--- src/rtl/ula_issuer_pkg.sv ---
// ula_issuer_pkg: shared widths, FSM states and the packed ULA command
package ula_issuer_pkg;
    localparam int ULA_W = 4;
    localparam int ULA_OP_W = 2;
    typedef enum logic [1:0] {IDLE, SETTLE, RESULT} state_t;
    typedef struct packed {
        logic [ULA_W-1:0]    a;
        logic [ULA_W-1:0]    b;
        logic                cin;
        logic [ULA_OP_W-1:0] op;
    } cmd_t;
endpackage

--- src/rtl/ula_cmd_fifo.sv ---
// ula_cmd_fifo: circular command buffer with wrapping pointers and occupancy count
module ula_cmd_fifo
    import ula_issuer_pkg::*;
#(
    parameter int DEPTH = 4
) (
    input  logic                     clk,
    input  logic                     rst,
    input  logic                     push,
    input  logic                     pop,
    input  cmd_t                     din,
    output cmd_t                     dout,
    output logic                     full,
    output logic                     empty,
    output logic [$clog2(DEPTH):0]   count
);
    localparam int AW = $clog2(DEPTH);
    cmd_t mem [DEPTH];
    logic [AW-1:0] wp, rp;
    assign dout = mem[rp];
    assign full = count == (AW+1)'(DEPTH);
    assign empty = count == '0;
    // storage needs no reset; occupancy decides what is valid
    always_ff @(posedge clk)
        if (push) mem[wp] <= din;
    // pointers wrap naturally since DEPTH is a power of two
    always_ff @(posedge clk) begin
        if (rst) begin
            wp <= '0;
            rp <= '0;
            count <= '0;
        end else begin
            if (push) wp <= wp + 1'b1;
            if (pop) rp <= rp + 1'b1;
            count <= count + {{AW{1'b0}}, push} - {{AW{1'b0}}, pop};
        end
    end
endmodule

--- src/rtl/ula_issuer.sv ---
// ula_issuer: queues ULA commands, drives them one at a time, captures results (optional ULA_ISSUER_STATS_EN adds op_count)
module ula_issuer
    import ula_issuer_pkg::*;
#(
    parameter int DEPTH = 4,
    parameter int WAIT_CYC = 1
) (
    input  logic                clk,
    input  logic                rst,
    input  logic                cmd_valid,
    output logic                cmd_ready,
    input  logic [ULA_W-1:0]    cmd_a,
    input  logic [ULA_W-1:0]    cmd_b,
    input  logic                cmd_cin,
    input  logic [ULA_OP_W-1:0] cmd_op,
    output logic [ULA_W-1:0]    ula_a,
    output logic [ULA_W-1:0]    ula_b,
    output logic                ula_cin,
    output logic [ULA_OP_W-1:0] ula_op,
    input  logic [ULA_W-1:0]    ula_s,
    input  logic                ula_cout,
    output logic                res_valid,
    input  logic                res_ready,
    output logic [ULA_W-1:0]    res_s,
    output logic                res_cout,
    output logic [ULA_OP_W-1:0] res_op,
    output logic                busy
`ifdef ULA_ISSUER_STATS_EN
    ,
    output logic [7:0]          op_count
`endif
);
    state_t state;
    logic [3:0] cnt;
    cmd_t head;
    logic full, empty, push, pop;
    logic [$clog2(DEPTH):0] count;
    assign cmd_ready = !full;
    assign push = cmd_valid && !full;
    assign pop = state == IDLE && !empty;
    assign busy = state != IDLE || count != '0;
    ula_cmd_fifo #(.DEPTH(DEPTH)) u_fifo (
        .clk(clk), .rst(rst), .push(push), .pop(pop),
        .din('{a: cmd_a, b: cmd_b, cin: cmd_cin, op: cmd_op}),
        .dout(head), .full(full), .empty(empty), .count(count)
    );
    // issue -> settle -> present result, with one idle bubble between results
    always_ff @(posedge clk) begin
        if (rst) begin
            state <= IDLE;
            cnt <= '0;
            ula_a <= '0;
            ula_b <= '0;
            ula_cin <= 1'b0;
            ula_op <= '0;
            res_valid <= 1'b0;
            res_s <= '0;
            res_cout <= 1'b0;
            res_op <= '0;
        end else begin
            case (state)
                IDLE: if (pop) begin
                    ula_a <= head.a;
                    ula_b <= head.b;
                    ula_cin <= head.cin;
                    ula_op <= head.op;
                    cnt <= 4'(WAIT_CYC - 1);
                    state <= SETTLE;
                end
                SETTLE: if (cnt == '0) begin
                    res_s <= ula_s;
                    res_cout <= ula_cout;
                    res_op <= ula_op;
                    res_valid <= 1'b1;
                    state <= RESULT;
                end else cnt <= cnt - 1'b1;
                RESULT: if (res_ready) begin
                    res_valid <= 1'b0;
                    state <= IDLE;
                end
                default: state <= IDLE;
            endcase
        end
    end
`ifdef ULA_ISSUER_STATS_EN
    // saturating count of completed result handshakes
    always_ff @(posedge clk) begin
        if (rst) op_count <= '0;
        else if (res_valid && res_ready && op_count != 8'hff) op_count <= op_count + 1'b1;
    end
`endif
endmodule
--- config.mk ---
export PLATFORM = ihp-sg13g2
export DESIGN_NAME = ula_issuer
export DESIGN_NICKNAME = d
export VERILOG_FILES = /design/src/rtl/ula_issuer_pkg.sv /design/src/rtl/ula_cmd_fifo.sv /design/src/rtl/ula_issuer.sv
export SDC_FILE = /design/constraint.sdc
export NUM_CORES = 1
export LEC_CHECK = 0
export ABC_CLOCK_PERIOD_IN_PS = 2450
export BUFFER_PORTS_ARGS = -buffer_cell sg13g2_buf_1
export CORE_MARGIN = 35
export CORE_UTILIZATION = 55
export DETAILED_ROUTE_END_ITERATION = 8
export GPL_ROUTABILITY_DRIVEN = 0
export GPL_TIMING_DRIVEN = 0
export PLACE_DENSITY = 0.78
export SETUP_SLACK_MARGIN = 0.3
export SLEW_MARGIN = 20
export SYNTH_ARGS = -nofsm -noshare
export SYNTH_HDL_FRONTEND = slang
export SYNTH_SLANG_ARGS = --single-unit
--- constraint.sdc ---
create_clock -name clk -period 2.45 [get_ports clk]
set_input_delay 0.245 -clock clk [delete_from_list [all_inputs] [get_ports clk]]
set_output_delay 0.245 -clock clk [all_outputs]
set_load 0.03 [all_outputs]
# [Word level (Yosys, flattened, before mapping)]
# Memory sizes are Yosys's and may differ from the RTL's. A register that Yosys moved wholly into a read port is not among the register bits.
# Index checks and enable logic that the tools add are counted.
# W data, S select, Z words.
[op_classes] add_sub_neg=5 mul=0 div=0 order_cmp=0 eq_ne=7 shift=0 mux=12 bitwise_logic=0 reduce_logical=17
[op_table] op="$reduce_and A3 Y1" n=3
[op_table] op="$mux W4" n=2
[op_table] op="$pmux W4 S2" n=1
[op_table] op="$mux W2" n=3
[op_table] op="$ne A2 B2 Y1 const B" n=3
[op_table] op="$pmux W2 S3" n=1
[op_table] op="$reduce_bool A2 Y1" n=3
[op_table] op="$add A2 B1 Y2 const B" n=2
[op_table] op="$logic_not A4 Y1" n=1
[op_table] op="$mux W1" n=4
[op_table] op="$reduce_and A2 Y1" n=2
[op_table] op="$sub A4 B1 Y4 const B" n=1
[op_table] op="$add A3 B1 Y3" n=1
[op_table] op="$eq A3 B3 Y1 const B" n=1
[op_table] op="$logic_not A3 Y1" n=1
[op_table] op="$reduce_bool A3 Y1" n=1
[op_table] op="$sub A3 B1 Y3" n=1
[op_table] op="$eq A2 B1 Y1 const B" n=1
[op_table] op="$eq A2 B2 Y1 const B" n=1
[op_table] op="$logic_and A1 B1 Y1" n=2
[op_table] op="$logic_not A1 Y1" n=2
[op_table] op="$logic_not A2 Y1" n=1
[op_table] op="$ne A2 B1 Y1 const B" n=1
[op_table] op="$pmux W1 S2" n=1
[op_table] op="$logic_or A1 B1 Y1" n=1
[totals] regBits=21 latch_bits=0 ram_bits=44 romBits=0 output_inout_bits=21 elab_cells=51 n_memories=1
[mem_list] name="u_fifo.mem" depth=4 word_bits=11 rd=1 rd_ports_with_merged_regs=1 write_ports=1 line_no="ula_cmd_fifo.sv:18" source="cmd_t mem [DEPTH];"

# [Longest topological paths before layout]
# Gate-level depths: netlist of run 1.
[depth] word_depth=5 depth_mapped=6 depth_no_buf=4

# [Hierarchy]
# A second synthesis of run 1 with hierarchy kept.
[unflattened] hier_cells=278 hier_area_um2=6462.9
[by_module_without_submodules] mod="ula_cmd_fifo" instances=1 cells_per_inst=151 area_each_um2=4307.3 seq_area_each_um2=2596.4
[by_module_without_submodules] mod="ula_issuer" instances=1 cells_per_inst=127 area_each_um2=2155.5 seq_area_each_um2=1224.7

# [Worst setup path after synthesis of run 1]
# OpenSTA, ideal clock, no wires.
[synth_timing] kind="reg2reg" from="register u_fifo.count[1]" to="memory u_fifo.mem[3][0] in the netlist's numbering" setup_time_ns=0.122 t_arrival_ns=0.845 slack_ns=1.483 path_stages_with_launch=6 period_less_slack_ns=0.967 path_cell_list="dfrbpq_1 -> nor2_2 -> a21oi_2 -> and3_1 -> buf_8 -> mux2_1"
[synth_via] elab_chain_cells=5
[synth_rtl] element="start, declared" line_no="ula_cmd_fifo.sv:15" source="output logic [$clog2(DEPTH):0] count"
[synth_rtl] element="start signal, assigned" line_no="ula_cmd_fifo.sv:35" source="count <= count + {{AW{1'b0}}, push} - {{AW{1'b0}}, pop};"
[synth_rtl] element="$eq A3 B3 Y1" line_no="ula_cmd_fifo.sv:21" source="assign full = count == (AW+1)'(DEPTH);"
[synth_rtl] element="$logic_not A1 Y1" line_no="ula_issuer.sv:39" source="assign push = cmd_valid && !full;"
[synth_rtl] element="$logic_and A1 B1 Y1" line_no="ula_issuer.sv:39"
[synth_rtl] element="$mux W1" line_no="ula_cmd_fifo.sv:25" source="if (push) mem[wp] <= din;"
[synth_rtl] element="$mux W1 (implied by the code)" line_no="ula_cmd_fifo.sv:25"
[synth_rtl] element="end, declared" line_no="ula_cmd_fifo.sv:18"
# Every way passes these cells.

# [Worst setup path after layout of run 1]
[layout_timing] from="register u_fifo.count[0]" to="memory u_fifo.mem[3][1] in the netlist's numbering"
# Same word-level chain as after synthesis.

==> impl_metrics.ini, run 1 <==
[synth]
synth-seq-area-share_pct = 58.97
syn_inst = 279
synth.distinct_cells = 32
ys_warn_count = 1
synth_top_area_share_pct = 58.97
avgSynthCellArea_um2 = 22.63
yosys.area_share.xor_xnor_pct = 0.9195
synth_comb_area_leader = multiplexers
synth-simple-area-share_pct = 10.55
synth_compound_area_share_pct = 5.402
syn_area_um2 = 6314
synth_top_area_cell = dfrbpq_1
synth.area.top_cells = dfrbpq_1 (59%), mux2_1 (13%), mux4_1 (6.6%), nand2_1 (3.7%), o21ai_1 (2.4%)
muxShareOfSynthArea_pct = 19.57
ys_seq_elements = 76
ys.flop_type = dfrbpq_1

[sta]
slew_headroom_pct = 85.12
rsz0062_at_grt = false
slew_viol_final = 0
finClkSkew_ps = 3.071
hold_viol = 0
period_needed_ps = 1452
drv_fanout = 1
final.setup.worst_slack_ps = 998.2
setup_viol = 0
max_freq_mhz = 688.8
worstMarginPinSlew_ps = 373.2
whs_ps = 79.29
timing.setup.tns_ps = 0
period_share_pct = 59.26

[critical_path]
critPathBufInv = 3
r2r_start = u_fifo.count[0]
path_max_fanout = 8
slowest_stage = buf_1
crit_required_ps = 2670
critPathArrivalTime_ps = 1670
cpMostUsedCell = buf_1
crit_type = reg2reg
slowest_delay_ps = 250
crit_family = buffers and inverters
critPathLaunch = u_fifo.count[0]
critPathLaunchType = register
cp_cell_sequence = buf_1, nor2_2, a21oi_2, and3_1, buf_8, buf_1, mux2_1
cp-end-kind = register

[placement]
dp_hpwl_um = 8369
dp_slack_ps = 956.6
port_buffers = 40
dpl.cell_count = 406

[floorplan]
coreArea_um2 = 10920
dieArea_um2 = 31380
taps = 0
die_w_um = 177.1
ios = 41
initial_core_util_pct = 57.80
die_h_um = 177.1
rows = 27

[status]
violations = fanout limit
outcome = complete, but fails checks

[cts]
cts_inserted_buffers = 17
cts_setup_buffers = 0
clock-root-buffer = buf_4
clock_latency_ps = 330
cts_tree = built
h-tree-depth = 4
holdBufCountCts = 0
ctsResizeCount = 0
max-clock-path-buffers = 2
cts_num_sinks = 76
clkTransAtPathRegs_ps = 30

[final_layout]
syn_to_final_growth_pct = 21.15
fillers = 496
drive_above_1_share_pct = 7.494
stdcell_count = 427
antenna_cells = 0
most-common-layout-cells = dfrbpq_1 (76), tiehi (76), buf_1 (56), mux2_1 (45), nand2_1 (32)
fin_nets = 445

[drt]
ant_nets = 0
wl_metal2_um = 5599
avgRoutedWirePerCell_um = 24.89
metal4_length_um = 202
firstDrtPassIters = 5
via_per_inst = 5.426
via_count = 2317
drt_iter0_markers = 152
route.detailed.drc = 0
wl_um = 10630
metal3_length_um = 4824

[global_route]
gr-usage-all-layers_pct = 4.778
grt_overflow = 0
grt_pass1_wl_um = 16600
first_global_vias = 2515
grt_max_degree = 17
antenna_found_initial = 0

[min_path]
hold_start = ula_s[2]
worstHoldPathType = in2reg

[flow_run]
drv_cap = 0

[power]
max-vdd-ir-drop_mv = 5.366
cellLeakagePower_nw = 251.3
powerDensity_nw_per_um2 = 448.0
flip-flops by register name, indices dropped and copies added, names as in the netlist:
| signal | count |
|---|---|
| u_fifo.rp | 2 |
| u_fifo.mem | 44 |
| res_op | 2 |
| ula_cin | 1 |
| cnt | 4 |
| state | 2 |
| u_fifo.count | 3 |
| res_valid | 1 |
| ula_b | 4 |
| res_s | 4 |
| ula_op | 2 |
| ula_a | 4 |
| res_cout | 1 |
| u_fifo.wp | 2 |
power by group:
group | internal (mW) | switching (mW)
Sequential | 2.04 | 0.0959
Combinational | 0.265 | 0.206
Clock | 0.497 | 0.319
Total | 2.81 | 0.621
stage by stage:
step | area (µm²) | total power, mW | utilization (%)
floorplan | 6858 | 2.497 | -
global placement | 7149 | 2.605 | 65.44
detailed placement | 7236 | 2.634 | 66.23
CTS | 7650 | 3.449 | 70.02
global route | 7650 | 3.549 | 70.02
finish | 7650 | 3.427 | 70.02
synth_stat cells, types with 2 or more instances:
library cell and count:
a21o_1 2, nand2b_1 4, inv_1 17, buf_8 3, buf_2 2, o21ai_1 17
nor4_1 2, xnor2_1 3, dfrbpq_1 76, mux4_1 11, nor3_1 5, nand3b_1 4
a21oi_1 13, nor2b_1 2, a221oi_1 2, nand2_1 32, nor2_2 2, and3_1 2
mux2_1 45, nand3_1 4, buf_1 4, nor2_1 13, buf_4 5
tightest hold or removal path, cell delays in order:
cell and delay, ps:
buf_1 50, nand2_1 30, a21oi_1 50
metal layers:
layer / GRT usage [%] / part of all wire (%)
Metal4: 0 / 1.9
Metal5: 0 / 0.019
Metal3: 7.802 / 45
Metal2: 11.71 / 53
final timing paths:
check,slack [ps],to,cells after the start
worst max-delay path,1000,u_fifo.mem[3][1],7
worst min-delay path,80,res_s[2],3
worst max register to register,1000,u_fifo.mem[3][1],7
worst min register to register,300,res_s[1],2
cells by family after synthesis:
| kind of cell | after synthesis |
|---|---|
| XOR/XNOR | 4 |
| buffers and inverters | 31 |
| AO/OA/AOI/OAI | 35 |
| flip-flops | 76 |
| multiplexers | 56 |
| AND/OR/NAND/NOR | 76 |
| other | 1 |
layout make-up:
type | count | area (µm²) | share of cell area [%]
Timing Repair Buffer | 52 | 377.4 | 4.934
Tie cell | 76 | 551.6 | 7.211
Clock buffer | 17 | 391.9 | 5.123
Buffer | 14 | 190.5 | 2.491
Sequential cell | 76 | 3723 | 48.67
Multi-Input combinational cell | 171 | 2301 | 30.08
Clock inverter | 4 | 21.77 | 0.2846
Inverter | 17 | 92.53 | 1.210
No activity file was read; power rests on OpenSTA's default activity.
==> inputs of run 2 (changes only) <==
--- a/config.mk
+++ b/config.mk
@@ -5,10 +5,10 @@
 export SDC_FILE = /design/constraint.sdc
 export NUM_CORES = 1
 export LEC_CHECK = 0
-export ABC_CLOCK_PERIOD_IN_PS = 2450
+export ABC_CLOCK_PERIOD_IN_PS = 1300
 export BUFFER_PORTS_ARGS = -buffer_cell sg13g2_buf_1
 export CORE_MARGIN = 35
-export CORE_UTILIZATION = 55
+export CORE_UTILIZATION = 52
 export DETAILED_ROUTE_END_ITERATION = 8
 export GPL_ROUTABILITY_DRIVEN = 0
 export GPL_TIMING_DRIVEN = 0
==> constraint.sdc (replaced) <==
create_clock -name clk -period 1.3 [get_ports clk]
set_input_delay 0.13 -clock clk [delete_from_list [all_inputs] [get_ports clk]]
set_output_delay 0.13 -clock clk [all_outputs]
set_load 0.03 [all_outputs]
==> run 2 against run 1 <==
- the flow still finishes with violations (fanout limit)
- final area up 11%
- sequential power up 89%
- via count up 9.6%
- critical path depth unchanged
- first-iteration DRC count up 18%
- worst hold slack worse by 56 ps
- die area up 3.5%
- combinational power up 130%
- total power up 95%
- register-to-register slack worse by 780 ps
- non-clock buffer count up 37
- critical path type unchanged
- critical endpoint is now u_fifo.mem[3][8]
- highest routed layer is now Metal4
==> impl_metrics.ini, run 2 (synthesis gave the netlist of run 1 again) <==
[critical_path]
slowest_stage = dfrbpq_2
r2r_end = u_fifo.mem[3][8]
cp-end-kind = register
crit_family = buffers and inverters
slowest_delay_ps = 200
rrSetupSlack_ps = 220
r2r_cells = 7
crit_required_ps = 1510
crit_type = reg2reg
critPathArrivalTime_ps = 1300
path_max_fanout = 8
cp_cell_sequence = buf_8, nor2_2, a21oi_2, and3_2, buf_8, buf_16, mux2_1
critPathBufInv = 3
r2r_start = u_fifo.count[0]
cpMostUsedCell = buf_8
critPathLaunchType = register

[global_route]
grt_pass1_wl_um = 18090
grt_max_degree = 17
grt_overflow = 0
first_global_vias = 2682
gr-usage-all-layers_pct = 4.911
antenna_found_initial = 0

[sta]
worstMarginPinSlew_ps = 209.1
period_share_pct = 83.39
period_needed_ps = 1084
drv_fanout = 1
slew_headroom_pct = 91.66
max_freq_mhz = 922.5
slew_viol_final = 0
hold_viol = 0
finClkSkew_ps = 4.660
final.setup.worst_slack_ps = 216.0
setup_viol = 0
rsz0062_at_grt = true

[final_layout]
drive_above_1_share_pct = 15.95
max_flop_register = u_fifo.mem
largest_reg_flops = 44
antenna_cells = 0
syn_to_final_growth_pct = 34.68
fin_nets = 482
most-common-layout-cells = tiehi (76), dfrbpq_1 (72), buf_1 (63), mux2_1 (45), buf_8 (31)
final_common_cell = tiehi

[cts]
max-clock-path-buffers = 2
clock_latency_ps = 330
cts_tree = built
h-tree-depth = 4
clock-root-buffer = buf_4
cts_inserted_buffers = 17
clkTransAtPathRegs_ps = 30
cts_num_sinks = 76

[power]
cellLeakagePower_nw = 268.8
powerDensity_nw_per_um2 = 785.0
max-vdd-ir-drop_mv = 9.660
p_total_mw = 6.676

[placement]
port_buffers = 40
dp_slack_ps = -183.3
dp_hpwl_um = 8222

[drt]
firstDrtPassIters = 4
via_count = 2539
avgRoutedWirePerCell_um = 25.36
metal3_length_um = 5030
ant_nets = 0
wl_metal2_um = 6352
metal4_length_um = 381
via_per_inst = 5.472
route.detailed.drc = 0
wl_um = 11770
drt_iter0_markers = 179

[min_path]
whs_path_depth = 2
hold_start = cmd_b[1]
worstHoldPathType = in2reg
holdPathEnd = u_fifo.mem[3][4]

[flow_run]
drv_cap = 0

[floorplan]
die_h_um = 180.2
dieArea_um2 = 32470
ios = 41
die_w_um = 180.2
taps = 0
rows = 28
coreArea_um2 = 11630
initial_core_util_pct = 54.27

[status]
outcome = complete, but fails checks
violations = fanout limit
[run 2: layout make-up]
type / instances / area [µm²]
plain buffers: 14 / 215.9
clock buffers: 17 / 391.9
clock inverters: 4 / 21.77
fillers: 457 / 3130
inverters: 17 / 92.53
multi-input cells: 171 / 2359
flip-flops and latches: 76 / 3730
tie cells: 76 / 551.6
repair buffers: 89 / 1141
[run 2: worst max-delay path by stage]
stage                                   to  slack [ps]       startpoint  depth (start not counted)
final                     u_fifo.mem[3][8]         220  u_fifo.count[0]                          7
after global routing              ula_b[3]         130  u_fifo.count[2]                          9
after global placement    u_fifo.mem[3][3]         220  u_fifo.count[0]                          5
after CTS                             busy         210  u_fifo.count[2]                          5
after floorplan           u_fifo.mem[3][0]         330  u_fifo.count[1]                          5
after detailed placement  u_fifo.mem[3][0]        -180  u_fifo.count[0]                          7
[run 2: power breakdown]
| group | internal [mW] | switching, mW |
|---|---|---|
| registers | 3.86 | 0.183 |
| clock network | 0.936 | 0.603 |
| logic | 0.649 | 0.449 |
| total | 5.44 | 1.23 |
[run 2: what timing repair did]
item | in CTS | in global routing
setup buffers | 23 | 8
setup endpoints to repair | 65 | 74
endpoints found under the hold margin | 5 | 2
gates resized for setup | 58 | 15
hold buffers | 5 | 1
pin swaps | 12 | 14
[run 2: layer usage]
layer / global-route usage (%) / part of all wire (%) / up-vias
Metal2: 12.39 / 54 / 1135
Metal1: - / - / 1333
Metal3: 7.732 / 43 / 71
Metal4: 0 / 3.2 / 0
Metal5: 0 / 0 / -
[run 2: through the flow]
step | hold WS (ps) | cell area (µm²) | setup TNS, ps | instances | util [%]
final | 23.16 | 8504 | 0 | 464 | 73.10
after global routing | 9.435 | 8504 | 0 | 464 | 73.10
after CTS | 12.17 | 8346 | 0 | 455 | 71.74
after detailed placement | 288.4 | 7236 | -3915 | 406 | 62.20
after global placement | 284.1 | 7149 | 0 | 394 | 61.45
after floorplan | 235.8 | 6858 | 0 | 354 | -
==> inputs of run 3 (changes only) <==
--- a/config.mk
+++ b/config.mk
@@ -5,7 +5,7 @@
 export SDC_FILE = /design/constraint.sdc
 export NUM_CORES = 1
 export LEC_CHECK = 0
-export ABC_CLOCK_PERIOD_IN_PS = 1300
+export ABC_CLOCK_PERIOD_IN_PS = 940
 export BUFFER_PORTS_ARGS = -buffer_cell sg13g2_buf_1
 export CORE_MARGIN = 35
 export CORE_UTILIZATION = 52
==> constraint.sdc (replaced) <==
create_clock -name clk -period 0.94 [get_ports clk]
set_input_delay 0.094 -clock clk [delete_from_list [all_inputs] [get_ports clk]]
set_output_delay 0.094 -clock clk [all_outputs]
set_load 0.03 [all_outputs]
==> run 3 against run 2 <==
- the run ends with fanout limit, setup timing unresolved
- wire length up 62%
- die area unchanged
- sequential share of layout area down 5.6 points
- critical endpoint is now u_fifo.wp[1]
==> impl_metrics.ini, run 3 (synthesis gave the netlist of run 1 again) <==
[sta]
slew_viol_final = 0
timing.setup.tns_ps = -18000
setup_viol = 77
period_share_pct = 137.5
max_freq_mhz = 773.5
slew_headroom_pct = 86.42
finClkSkew_ps = 4.773
rsz0062_at_grt = true
worstMarginPinSlew_ps = 340.5
period_needed_ps = 1293
hold_viol = 0
final.setup.worst_slack_ps = -352.9
drv_fanout = 1

[floorplan]
die_h_um = 180.2
dieArea_um2 = 32470
ios = 41
coreArea_um2 = 11630
initial_core_util_pct = 54.27
die_w_um = 180.2
rows = 28
taps = 0

[critical_path]
critPathArrivalTime_ps = 1510
crit_type = reg2reg
critPathLaunchType = register
crit_required_ps = 1150
path_max_fanout = 6
cp-end-kind = register

[final_layout]
stdcell_count = 537
most-common-layout-cells = buf_1 (89), tiehi (76), buf_8 (58), dfrbpq_1 (47), mux2_1 (45)
final_common_cell = buf_1
fillers = 298
antenna_cells = 0
fin_nets = 544
largest_reg_flops = 44
max_flop_register = u_fifo.mem
drive_above_1_share_pct = 29.05
syn_to_final_growth_pct = 56.24

[status]
violations = fanout limit, setup timing
outcome = complete, but fails checks

[global_route]
gr-usage-all-layers_pct = 6.198
antenna_found_initial = 0
first_global_vias = 3058
grt_max_degree = 17
grt_overflow = 0
grt_pass1_wl_um = 22580

[power]
cellLeakagePower_nw = 233.4
powerDensity_nw_per_um2 = 1019
max-vdd-ir-drop_mv = 7.763

[cts]
cts_num_sinks = 76
max-clock-path-buffers = 2
clkTransAtPathRegs_ps = 40
cts_inserted_buffers = 17
clock-root-buffer = buf_4
h-tree-depth = 4
cts_tree = built
clock_latency_ps = 340

[drt]
wl_um = 19080
avgRoutedWirePerCell_um = 35.53
via_count = 3382
ant_nets = 0
route.detailed.drc = 0
drt_iter0_markers = 247
firstDrtPassIters = 4
via_per_inst = 6.298

[placement]
dp_hpwl_um = 8279
port_buffers = 40
dpl.cell_count = 406

[flow_run]
drv_cap = 0

[min_path]
worstHoldPathType = in2reg
[run 3: changes by cell type in the layout (fill, tap and decap cells not counted), sizes merged]
cell,before,now
dlygate4sd3,6,19
buf,114,174
[run 3: metal layers]
metal | wire length [µm] | global-route usage [%] | vias up
Metal4 | 2442 | 0.2241 | 8
Metal2 | 9491 | 16.20 | 1643
Metal5 | 28 | 0 | -
Metal1 | - | - | 1472
Metal3 | 7116 | 9.133 | 259
[run 3: timing repair]
action	4_1_cts	5_1_grt
cloned	0	0
pin swaps	20	15
gates resized for setup	157	31
setup buffers	60	20
endpoints found under the hold margin	49	0
endpoints found under the setup margin	97	97
hold buffers	19	0
[run 3: worst paths after layout]
check	startpoint	endpoint	slack, ps	cells past startpoint
worst max-delay path	u_fifo.count[2]	u_fifo.wp[1]	-350	11
worst min-delay path	rst	u_fifo.count[0]	160	4
worst max register to register	u_fifo.count[2]	u_fifo.wp[1]	-350	11
worst min register to register	u_fifo.mem[3][9]	u_fifo.mem[3][9]	320	1
[run 3: layout make-up]
cell class	instances	area (µm²)	area share (%)
plain buffers	14	263.1	2.667
clock buffers	28	471.7	4.782
clock inverters	4	21.77	0.2207
inverters	17	97.98	0.9932
multi-input cells	171	2459	24.92
flip-flops and latches	76	3776	38.27
tie cells	76	551.6	5.591
repair buffers	151	2224	22.55
[run 3: power breakdown]
group / internal [mW] / switching (mW)
logic: 1.17 / 0.811
clock network: 1.43 / 0.981
registers: 5.35 / 0.306
total: 7.95 / 2.10
[run 3: stage by stage]
stage	power, mW	hold slack [ps]	setup slack (ps)	util [%]	instance area [µm²]
3_3_place_gp	6.856	263.6	-84.99	62.38	7258
4_1_cts	9.719	53.35	-178.0	81.60	9493
5_1_grt	10.34	152.4	-402.4	84.79	9865
2_1_floorplan	6.575	192.9	33.78	-	6967
6_report	10.05	155.5	-352.9	84.79	9865
3_5_place_dp	6.933	269.5	-510.0	63.13	7345
[run 3: critical path, stage by stage (launching register included)]
cell and delay, ps:
dfrbpq_2 210, buf_8 90, buf_16 70, a21oi_2 140
buf_1 110, buf_1 60, buf_1 60, buf_1 70
buf_1 80, buf_2 80, nand2_2 50, mux2_1 160
